$ cat src/rtl/fifo_pkg.sv
// Gray/binary conversion helpers shared by the async FIFO pointer controllers.
// Functions operate on GRAY_MAX_W bits; callers zero-extend narrower pointers.
// Zero-extension leaves both conversions unchanged, so any width up to the maximum works.
package fifo_pkg;

  localparam int unsigned GRAY_MAX_W = 32;

  function automatic logic [GRAY_MAX_W-1:0] bin2gray(input logic [GRAY_MAX_W-1:0] b);
    return b ^ (b >> 1);
  endfunction

  // Each binary bit is the XOR of all Gray bits at or above its position.
  function automatic logic [GRAY_MAX_W-1:0] gray2bin(input logic [GRAY_MAX_W-1:0] g);
    logic [GRAY_MAX_W-1:0] b;
    b = '0;
    for (int unsigned i = 0; i < GRAY_MAX_W; i++) begin
      b[i] = ^(g >> i);
    end
    return b;
  endfunction

endpackage

$ cat src/rtl/rd_empty_ctrl_ptr_sync.sv
// Generic multi-bit flop synchroniser for Gray-coded pointers crossing clock domains.
// Only safe for values that change by at most one bit between samples.
module ptr_sync #(
  parameter int unsigned W      = 5,
  parameter int unsigned STAGES = 2
) (
  input  logic         clk_i,
  input  logic         rst_i,
  input  logic [W-1:0] d_i,
  output logic [W-1:0] q_o
);

  logic [W-1:0] sync_q [STAGES];

  // Shift the incoming pointer through the stage chain; reset clears every stage.
  always_ff @(posedge clk_i or posedge rst_i) begin
    if (rst_i) begin
      for (int unsigned i = 0; i < STAGES; i++) begin
        sync_q[i] <= '0;
      end
    end else begin
      sync_q[0] <= d_i;
      for (int unsigned i = 1; i < STAGES; i++) begin
        sync_q[i] <= sync_q[i-1];
      end
    end
  end

  assign q_o = sync_q[STAGES-1];

endmodule

$ cat src/rtl/rd_empty_ctrl.sv
// Read-side pointer and empty-flag controller for the async FIFO.
// Owns the read pointer, synchronises the write Gray pointer into the read
// clock and produces registered empty / almost_empty / fill count / underflow.
module rd_empty_ctrl
  import fifo_pkg::*;
#(
  parameter int unsigned ADDR_WIDTH  = 4,
  parameter int unsigned AE_THRESH   = 2,
  parameter int unsigned SYNC_STAGES = 2
) (
  input  logic                  rd_clk,
  input  logic                  rd_rst,
  input  logic                  rd_en,
  input  logic [ADDR_WIDTH:0]   wr_gray_async,
  output logic [ADDR_WIDTH-1:0] rd_addr,
  output logic [ADDR_WIDTH:0]   rd_gray,
  output logic                  empty,
  output logic                  almost_empty,
  output logic [ADDR_WIDTH:0]   rd_count,
  output logic                  underflow
);

  localparam int unsigned PW = ADDR_WIDTH + 1;
  localparam logic [PW-1:0] AE_LIMIT = PW'(AE_THRESH);

  logic [PW-1:0] wq_gray;
  logic [PW-1:0] wq_bin;
  logic          rd_inc;
  logic [PW-1:0] rd_bin_d,   rd_bin_q;
  logic [PW-1:0] rd_gray_d,  rd_gray_q;
  logic [PW-1:0] rd_count_d, rd_count_q;
  logic          empty_q;
  logic          almost_empty_q;
  logic          underflow_q;

  ptr_sync #(
    .W      (PW),
    .STAGES (SYNC_STAGES)
  ) u_wr_sync (
    .clk_i (rd_clk),
    .rst_i (rd_rst),
    .d_i   (wr_gray_async),
    .q_o   (wq_gray)
  );

  // Next read pointer and look-ahead fill count, so the read taking the last
  // entry raises empty on the same edge.
  always_comb begin
    wq_bin     = PW'(gray2bin(GRAY_MAX_W'(wq_gray)));
    rd_inc     = rd_en & ~empty_q;
    rd_bin_d   = rd_bin_q + PW'(rd_inc);
    rd_gray_d  = PW'(bin2gray(GRAY_MAX_W'(rd_bin_d)));
    rd_count_d = wq_bin - rd_bin_d;
  end

  // Register pointers and status; empty compares all PW bits so an address
  // match with differing wrap bits reads as full, not empty.
  always_ff @(posedge rd_clk or posedge rd_rst) begin
    if (rd_rst) begin
      rd_bin_q       <= '0;
      rd_gray_q      <= '0;
      empty_q        <= 1'b1;
      almost_empty_q <= 1'b1;
      rd_count_q     <= '0;
      underflow_q    <= 1'b0;
    end else begin
      rd_bin_q       <= rd_bin_d;
      rd_gray_q      <= rd_gray_d;
      empty_q        <= (rd_gray_d == wq_gray);
      almost_empty_q <= (rd_count_d <= AE_LIMIT);
      rd_count_q     <= rd_count_d;
      underflow_q    <= rd_en & empty_q;
    end
  end

  assign rd_addr      = rd_bin_q[ADDR_WIDTH-1:0];
  assign rd_gray      = rd_gray_q;
  assign empty        = empty_q;
  assign almost_empty = almost_empty_q;
  assign rd_count     = rd_count_q;
  assign underflow    = underflow_q;

endmodule

$ cat config.mk
export PLATFORM = asap7
export DESIGN_NAME = rd_empty_ctrl
export DESIGN_NICKNAME = d
export VERILOG_FILES = /design/src/rtl/fifo_pkg.sv /design/src/rtl/rd_empty_ctrl_ptr_sync.sv /design/src/rtl/rd_empty_ctrl.sv
export SDC_FILE = /design/constraint.sdc
export NUM_CORES = 1
export LEC_CHECK = 0
export BUFFER_PORTS_ARGS = -buffer_cell BUFx2_ASAP7_75t_R
export CORE_ASPECT_RATIO = 0.6
export CORE_MARGIN = 1.5
export CORE_UTILIZATION = 59
export CORNER = WC
export CTS_CLUSTER_SIZE = 40
export DETAILED_ROUTE_END_ITERATION = 10
export PLACE_DENSITY_LB_ADDON = 0.12
export SLEW_MARGIN = 20
export SYNTH_ARGS = -nofsm -noshare
export SYNTH_HDL_FRONTEND = slang
export SYNTH_SLANG_ARGS = --single-unit
$ cat constraint.sdc
# times in ps, capacitances in fF
create_clock -name rd_clk -period 1770 [get_ports rd_clk]
set_clock_uncertainty 20 [all_clocks]
set_input_delay 88.5 -clock rd_clk [delete_from_list [all_inputs] [get_ports rd_clk]]
set_output_delay 88.5 -clock rd_clk [all_outputs]
set_load 5 [all_outputs]
==> results.json, run 1 <==
{
  "status": "finished, final reports clean",
  "cp_slowest_cell": "DFFASRHQNx1",
  "grt_pass1_wl_um": 441,
  "numCtsBuffers": 3,
  "dp.cells": 184,
  "crit_path_end_kind": "register",
  "clk_latency_ps": 74,
  "path_clk_slew_ps": 64,
  "p_leak_nw": 176,
  "viasPerCell": 5.31,
  "ys_warn_count": 1,
  "final_cell_area_um2": 22.5,
  "fillers": 145,
  "route.m3.wl_um": 140,
  "routed_wl_um": 277,
  "regToRegSetupSlack_ps": 1034,
  "overflow": 0,
  "syn_avg_cell_area_um2": 0.175,
  "worstSetupPathType": "register to register",
  "syn-cell-area_um2": 18.0,
  "cts.sinks": 27,
  "area_delta_synth_final_pct": 24.9,
  "path_max_fanout": 6,
  "ir_drop_mv": 0.840,
  "mostFrequentLayoutCell": "BUFx2",
  "ys_seq_area_frac": 0.568,
  "coreArea_um2": 28.6,
  "start_kind": "register",
  "drt_first_pass_iters": 3,
  "total_power_mw": 0.0732,
  "ios": 25,
  "worstPathArrival_ps": 763,
  "grt_pass1_vias": 947,
  "grt_max_degree": 28,
  "finalHoldViolCount": 0,
  "min_period_ps": 736,
  "row_count": 15,
  "drc": 0,
  "maxCapViolCount": 0,
  "crit_top_cell": "XOR2x2",
  "die_w_um": 10.1,
  "setup_viol": 0,
  "m4WireLength_um": 37,
  "gp_congestion": 0.485,
  "max_stage_delay_ps": 118,
  "synth_cell_types": 24,
  "hp-class": "primary input to register",
  "slew_violations": 0,
  "die_area_um2": 73.8,
  "rsz0062_at_grt": "false",
  "post_drt_wl_per_cell_um": 1.44,
  "htreeDepth": 1,
  "finalNonFillerCells": 193,
  "relSlewSlack": 0.448,
  "port_buffers": 24,
  "start_util": 0.629,
  "nets": 174,
  "n_antenna_cell": 0,
  "min_period_over_period": 0.416,
  "totalNegativeSetupSlack_ps": 0,
  "root_buffer": "BUFx2",
  "crit_required_ps": 1797,
  "path_cells": "XNOR2x1, XNOR2x2, XOR2x2, XOR2x1, NAND2x1, FAx1, OR2x2, AO32x1, OA21x2, OA221x2, XOR2x2, AOI211x1",
  "vias": 1025,
  "drtAntennaViolNets": 0,
  "netlist_instances": 103,
  "postPlaceCellArea_um2": 21.9,
  "final_cell_mix": "BUFx2 (34), INVx1 (27), DFFASRHQNx1 (27), TIEHIx1 (27), XNOR2x2 (13)",
  "drive_gt1_frac": 0.405,
  "ys_ff_latch": 27,
  "worst_pin_slew_ps": 177,
  "max_freq_mhz": 1360,
  "hpwl_um": 224,
  "grt_use_total": 0.0492,
  "drt_iter0_markers": 10,
  "m2_length_um": 94,
  "cts_setup_buffers": 0,
  "die_h_um": 7.28,
  "post_cts_resized": 0,
  "cts_tree": "built",
  "clockBufferDepth": 2,
  "pwr_density_cell_nw_per_um2": 3250
}
==> where the power goes <==
group	internal [mW]	leakage, nW	switching, mW	total [mW]
registers	0.0200	65.7	0.00265	0.0227
clock network	0.00180	3.77	0.00383	0.00564
logic	0.0213	107	0.0234	0.0449
total	0.0431	176	0.0299	0.0732
==> state kept, by name, indices dropped and copies added (netlist names) <==
| name | flops |
|---|---|
| almost_empty | 1 |
| u_wr_sync.q_o | 5 |
| empty | 1 |
| rd_bin_q | 5 |
| rd_gray | 4 |
| underflow | 1 |
| rd_count | 5 |
| u_wr_sync.sync_q | 5 |
==> synthesized netlist by cell type <==
master / number / area [µm²]
DFFASRHQNx1: 27 / 10.2
INVx1: 27 / 1.18
XNOR2x2: 13 / 2.08
AND2x2: 6 / 0.525
XOR2x2: 5 / 0.802
OR2x2: 3 / 0.262
FAx1: 2 / 0.408
NAND2x1: 2 / 0.175
NOR2x1: 2 / 0.175
OA21x2: 2 / 0.204
AND5x1: 1 / 0.117
AO211x2: 1 / 0.233
AO21x1: 1 / 0.0875
AO221x1: 1 / 0.146
AO22x1: 1 / 0.131
AO32x1: 1 / 0.117
AOI211x1: 1 / 0.175
OA211x2: 1 / 0.117
OA221x2: 1 / 0.233
OR4x1: 1 / 0.102
OR5x1: 1 / 0.117
TIEHIx1: 1 / 0.0437
XNOR2x1: 1 / 0.175
XOR2x1: 1 / 0.175
==> through the flow <==
step,worst slack [ps],util,hold slack (ps)
2_1_floorplan,1075,-,47.2
5_1_grt,1008,0.786,1.87
3_5_place_dp,1042,0.763,48.4
6_report,1034,0.786,8.45
4_1_cts,1031,0.786,6.92
3_3_place_gp,1065,0.763,47.3
==> kinds of logic after synthesis <==
kind of cell,after synthesis,share of synthesized area
buffers and inverters,27,0.0655
adder cells (fa/ha/maj),2,0.0227
AND/OR/NAND/NOR,16,0.0817
AO/OA/AOI/OAI,10,0.0801
flip-flops,27,0.568
XOR/XNOR,20,0.180
other,1,0.00243
==> layer usage <==
layer,up-vias,GRT usage,share of wire
M1,394,-,-
M2,552,0.104,0.34
M3,66,0.0972,0.51
M4,13,0.0302,0.13
M5,0,0.00905,0.018
M6,0,0,0
M7,-,0,0
==> worst max-delay path: cells and delay by family (launching register included) <==
kind / cells / cell delay, ps
xor gates and xnor gates: 5 / 275
and+or+nand+nor: 2 / 85
adders and majority gates: 1 / 85
AOI/OAI and AO/OA: 4 / 124
DFF: 1 / 118
==> repair_timing <==
item / in CTS / in global routing
setup endpoints to repair: 0 / 0
hold buffers: 5 / 0
hold endpoints to repair: 5 / 0
==> final cells by class <==
cell class | count | area, µm² | area share
sequential | 27 | 10.2 | 0.455
multi-input combinational | 48 | 6.56 | 0.291
timing repair buffer | 30 | 2.19 | 0.0972
inverter | 27 | 1.18 | 0.0525
tie | 27 | 1.18 | 0.0525
tap | 30 | 0.875 | 0.0389
clock buffer | 4 | 0.292 | 0.0130
==> worst paths after layout <==
check	startpoint	to	depth (start not counted)
worst min-delay path	wr_gray_async[3]	u_wr_sync.sync_q[8]	2
max in group asynchronous	rd_rst	empty	3
worst max-delay path	u_wr_sync.q_o[4]	almost_empty	12
worst min register to register	u_wr_sync.sync_q[6]	u_wr_sync.q_o[1]	1
min in group asynchronous	rd_rst	rd_bin_q[0]	3
worst max register to register	u_wr_sync.q_o[4]	almost_empty	12
(Power assumes the default switching activity.)
==> run 2, diff against run 1 <==
CORE_UTILIZATION = 55   (was 59)
clock period = 705 ps   (was 1770 ps; I/O delays follow)
==> results.json, run 2 (synthesis gave the netlist of run 1 again) <==
{
  "viasPerCell": 5.32,
  "path_max_fanout": 5,
  "p_leak_nw": 202,
  "numCtsBuffers": 3,
  "cts_tree": "built",
  "max_freq_mhz": 1440,
  "seq_power_share": 0.291,
  "path_cells": "XNOR2x1, XNOR2x2, XOR2x2, XOR2x1, NAND2x1, FAx1, BUFx6f, AO221x1, OA211x2, OA221x2, XOR2x2, AOI211x1",
  "maxCapViolCount": 0,
  "worstSetupPathType": "register to register",
  "cts.sinks": 27,
  "drt_first_pass_iters": 3,
  "total_power_mw": 0.195,
  "grt_pass1_wl_um": 531,
  "coreArea_um2": 29.7,
  "holdPathEnd": "u_wr_sync.sync_q[6]",
  "drc": 0,
  "drtAntennaViolNets": 0,
  "fin_ws_ps": 10.2,
  "routed_wl_um": 330,
  "die_area_um2": 77.2,
  "drive_gt1_frac": 0.476,
  "post_cts_resized": 0,
  "clockBufferDepth": 2,
  "route.m3.wl_um": 167,
  "start_kind": "register",
  "setup_viol": 0,
  "worst_pin_slew_ps": 210,
  "hold_depth": 4,
  "netSwitchingFraction": 0.401,
  "timing.hold.ws_ps": 3.11,
  "crit-reg2reg-launch": "u_wr_sync.q_o[4]",
  "n_antenna_cell": 0,
  "clk_latency_ps": 77,
  "row_count": 15,
  "path_clk_slew_ps": 70,
  "ir_drop_mv": 2.24,
  "hpwl_um": 240,
  "clkPwrFrac": 0.095,
  "combPwrFrac": 0.615,
  "pre_cts_ws_ps": -2.91,
  "die_w_um": 10.4,
  "finalHoldViolCount": 0,
  "m4WireLength_um": 39,
  "hold_start": "wr_gray_async[1]",
  "grt_max_degree": 17,
  "root_buffer": "BUFx2",
  "cp_slowest_cell": "DFFASRHQNx1",
  "hp-class": "primary input to register",
  "drt_iter0_markers": 12,
  "min_period_ps": 695,
  "totalNegativeSetupSlack_ps": 0,
  "grt_pass1_vias": 1089,
  "finalNonFillerCells": 215,
  "relSlewSlack": 0.345,
  "nets": 196,
  "crit_required_ps": 742,
  "final_cell_mix": "BUFx2 (54), INVx1 (27), DFFASRHQNx1 (27), TIEHIx1 (27), XNOR2x2 (13)",
  "port_buffers": 24,
  "r2r_cells": 12,
  "r2r-end": "almost_empty",
  "p_int_mw": 0.117,
  "vias": 1143,
  "status": "finished, final reports clean",
  "post_drt_wl_per_cell_um": 1.53,
  "worstPathArrival_ps": 732,
  "area_delta_synth_final_pct": 35.0,
  "grt_use_total": 0.0540,
  "max_stage_delay_ps": 111,
  "netSwitchingPower_mw": 0.0783,
  "regToRegSetupSlack_ps": 10,
  "gp_congestion": 0.497,
  "mostFrequentLayoutCell": "BUFx2",
  "min_period_over_period": 0.985,
  "slew_violations": 0,
  "pwr_density_cell_nw_per_um2": 8020,
  "crit_path_end_kind": "register",
  "die_h_um": 7.43,
  "m2_length_um": 112,
  "crit_top_cell": "XOR2x2",
  "ios": 25,
  "dp.cells": 185,
  "htreeDepth": 1,
  "start_util": 0.606,
  "overflow": 0
}
run 2: worst max-delay path: cells and delay by family, from the launching register on:
kind / cells / cell delay [ps]
compound gates: 4 / 172
xor+xnor: 5 / 245
fa+ha+maj: 1 / 48
buf+inv: 1 / 43
flops: 1 / 111
simple gates: 1 / 33
run 2: worst max-delay path by stage:
stage / slack, ps / end / cells after the start / from
after floorplan: 10 / almost_empty / 12 / u_wr_sync.q_o[4]
after global placement: 17 / almost_empty / 12 / u_wr_sync.q_o[4]
after detailed placement: -3 / almost_empty / 12 / u_wr_sync.q_o[4]
after CTS: 5 / almost_empty / 12 / u_wr_sync.q_o[3]
after global routing: -10 / almost_empty / 12 / u_wr_sync.q_o[4]
final: 10 / almost_empty / 12 / u_wr_sync.q_o[4]
run 2: layout make-up:
type	instances	area, µm²
Sequential cell	27	10.2
Multi-Input combinational cell	48	6.56
Fill cell	132	5.42
Timing Repair Buffer	52	3.86
Inverter	27	1.18
Tie cell	27	1.18
Tap cell	30	0.875
Clock buffer	4	0.423
run 2: per-layer routing:
metal	part of all wire	up-vias	global-route usage
M3	0.51	75	0.115
M7	0	-	0
M2	0.34	613	0.108
M4	0.12	16	0.0251
M1	-	439	-
M6	0	0	0
M5	0.033	0	0.0129
run 2: repair_timing:
action / 4_1_cts / 5_1_grt
hold buffers: 18 / 0
endpoints found under the hold margin: 19 / 0
setup buffers: 4 / 4
endpoints found under the setup margin: 1 / 1
pin swaps: 3 / 3
run 2: metrics by stage:
step	utilization	area, µm²
2_1_floorplan	-	19.2
3_3_place_gp	0.737	21.9
3_5_place_dp	0.737	21.9
4_1_cts	0.805	24.0
5_1_grt	0.818	24.3
6_report	0.818	24.3
run 2: power groups by stage:
stage	sequential, mW	combinational, mW	clock, mW
6_report	0.0567	0.120	0.0185
3_3_place_gp	0.0576	0.112	0
2_1_floorplan	0.0569	0.0931	0
4_1_cts	0.0568	0.117	0.0186
3_5_place_dp	0.0579	0.113	0
5_1_grt	0.0575	0.125	0.0194
==> run 3, diff against run 2 <==
CORE_ASPECT_RATIO = default   (was 0.6)
==> results.json, run 3 (synthesis gave the netlist of run 1 again) <==
{
  "status": "finished with violations",
  "violations": "setup timing",
  "route.m3.wl_um": 153,
  "mostFrequentLayoutCell": "BUFx2",
  "drc": 0,
  "cp_num_buf_inv": 0,
  "total_power_mw": 0.190,
  "crit_required_ps": 740,
  "hpwl_um": 217,
  "cts_tree": "built",
  "slew_violations": 0,
  "drt_iter0_markers": 26,
  "netSwitchingPower_mw": 0.0757,
  "cts.sinks": 27,
  "finalHoldViolCount": 0,
  "max_stage_delay_ps": 110,
  "worstPathArrival_ps": 744,
  "clk_latency_ps": 77,
  "totalNegativeSetupSlack_ps": -3.37,
  "row_count": 20,
  "worst_pin_slew_ps": 174,
  "finalNonFillerCells": 227,
  "final-seq-area_um2": 10.2,
  "maxCapViolCount": 0,
  "relSlewSlack": 0.456,
  "pwr_density_cell_nw_per_um2": 7680,
  "drt_first_pass_iters": 3,
  "area_delta_synth_final_pct": 37.1,
  "combPwrFrac": 0.603,
  "final_cell_mix": "BUFx2 (57), DFFASRHQNx1 (27), TIEHIx1 (27), INVx1 (26), XNOR2x2 (13)",
  "min_period_ps": 708,
  "clockBufferDepth": 2,
  "cp_slowest_cell": "DFFASRHQNx1",
  "overflow": 0,
  "setup_viol": 1,
  "start_util": 0.589,
  "gp_congestion": 0.484,
  "viasPerCell": 5.11,
  "seq_power_share": 0.299,
  "crit_top_cell": "XOR2x2",
  "drive_gt1_frac": 0.487,
  "port_buffers": 24,
  "grt_max_degree": 28,
  "hp-class": "primary input to register",
  "nets": 198,
  "path_delay_family": "XOR/XNOR gates",
  "ios": 25,
  "numCtsBuffers": 3,
  "m2_length_um": 94,
  "m4WireLength_um": 33,
  "vias": 1159,
  "grt_pass1_vias": 1080,
  "htreeDepth": 1,
  "grt_pass1_wl_um": 473,
  "die_w_um": 8.72,
  "post_drt_wl_per_cell_um": 1.29,
  "grt_use_total": 0.0474,
  "worstSetupPathType": "register to register",
  "max_freq_mhz": 1410,
  "netSwitchingFraction": 0.399,
  "n_antenna_cell": 0,
  "fin_ws_ps": -3.37,
  "fillers": 134,
  "crit_path_end_kind": "register",
  "rsz0062_at_grt": "true",
  "p_int_mw": 0.114,
  "path_max_fanout": 6,
  "clkPwrFrac": 0.098,
  "min_period_over_period": 1.00,
  "multi_input_area_um2": 6.56,
  "path_cells": "XNOR2x1, XNOR2x2, XOR2x2, XOR2x1, NAND2x1, FAx1, OR2x2, AO32x1, OA21x2, OA221x2, XOR2x2, AOI211x1",
  "routed_wl_um": 292,
  "ir_drop_mv": 5.33,
  "pre_cts_ws_ps": -0.657,
  "start_kind": "register",
  "die_h_um": 8.72,
  "die_area_um2": 76.1,
  "coreArea_um2": 30.6,
  "dp.cells": 194,
  "p_leak_nw": 202,
  "path_clk_slew_ps": 68,
  "drtAntennaViolNets": 0,
  "root_buffer": "BUFx2"
}
-- run 3: cell count changes in the layout (fill, tap and decap cells not counted) --
| cell | before | now |
|---|---|---|
| BUFx2 | 54 | 57 |
| INVx2 | 0 | 1 |
| BUFx6f | 1 | 0 |
| INVx1 | 27 | 26 |
-- run 3: final timing paths --
check / start / to / slack, ps / depth (start not counted)
max: u_wr_sync.q_o[4] / almost_empty / -3 / 12
min: wr_gray_async[4] / u_wr_sync.sync_q[9] / 5 / 4
max reg2reg: u_wr_sync.q_o[4] / almost_empty / -3 / 12
min reg2reg: u_wr_sync.sync_q[5] / u_wr_sync.q_o[0] / 46 / 1
max in group asynchronous: rd_rst / almost_empty / 553 / 4
min in group asynchronous: rd_rst / u_wr_sync.sync_q[9] / 19 / 4
-- run 3: per-stage QoR --
step | instance area, µm² | utilization | hold WS (ps)
floorplan | 19.2 | - | -3.61
global placement | 22.2 | 0.724 | 22.2
detailed placement | 22.2 | 0.724 | 22.2
CTS | 24.2 | 0.790 | 1.26
global route | 24.7 | 0.807 | 1.58
finish | 24.7 | 0.807 | 4.54
-- run 3: repair_timing --
item / in CTS / in global routing
gates resized for setup: 0 / 0
pin swaps: 4 / 10
gates cloned: 0 / 0
setup buffers: 3 / 3
endpoints found under the setup margin: 1 / 1
hold buffers: 19 / 4
endpoints found under the hold margin: 33 / 4
-- run 3: area by class of cell --
class,count,share of cell area
Sequential cell,27,0.414
Multi-Input combinational cell,48,0.266
Timing Repair Buffer,54,0.159
Inverter,27,0.0484
Tie cell,27,0.0478
Tap cell,40,0.0472
Clock buffer,4,0.0171
-- run 3: routing by layer --
metal / share of wire / track usage
M5: 0.038 / 0.0188
M7: 0 / 0
M6: 0 / 0
M3: 0.52 / 0.0987
M4: 0.11 / 0.0238
M2: 0.32 / 0.0903
-- run 3: tightest hold or removal path, cell delays in order --
cell,delay (ps)
BUFx2,23
BUFx2,26
BUFx2,26
BUFx2,26
-- run 3: power groups by stage --
stage | clock network, mW | registers (mW) | logic, mW
3_3_place_gp | 0 | 0.0577 | 0.111
4_1_cts | 0.0186 | 0.0569 | 0.114
3_5_place_dp | 0 | 0.0580 | 0.112
6_report | 0.0185 | 0.0568 | 0.114
2_1_floorplan | 0 | 0.0569 | 0.0931
5_1_grt | 0.0195 | 0.0577 | 0.119
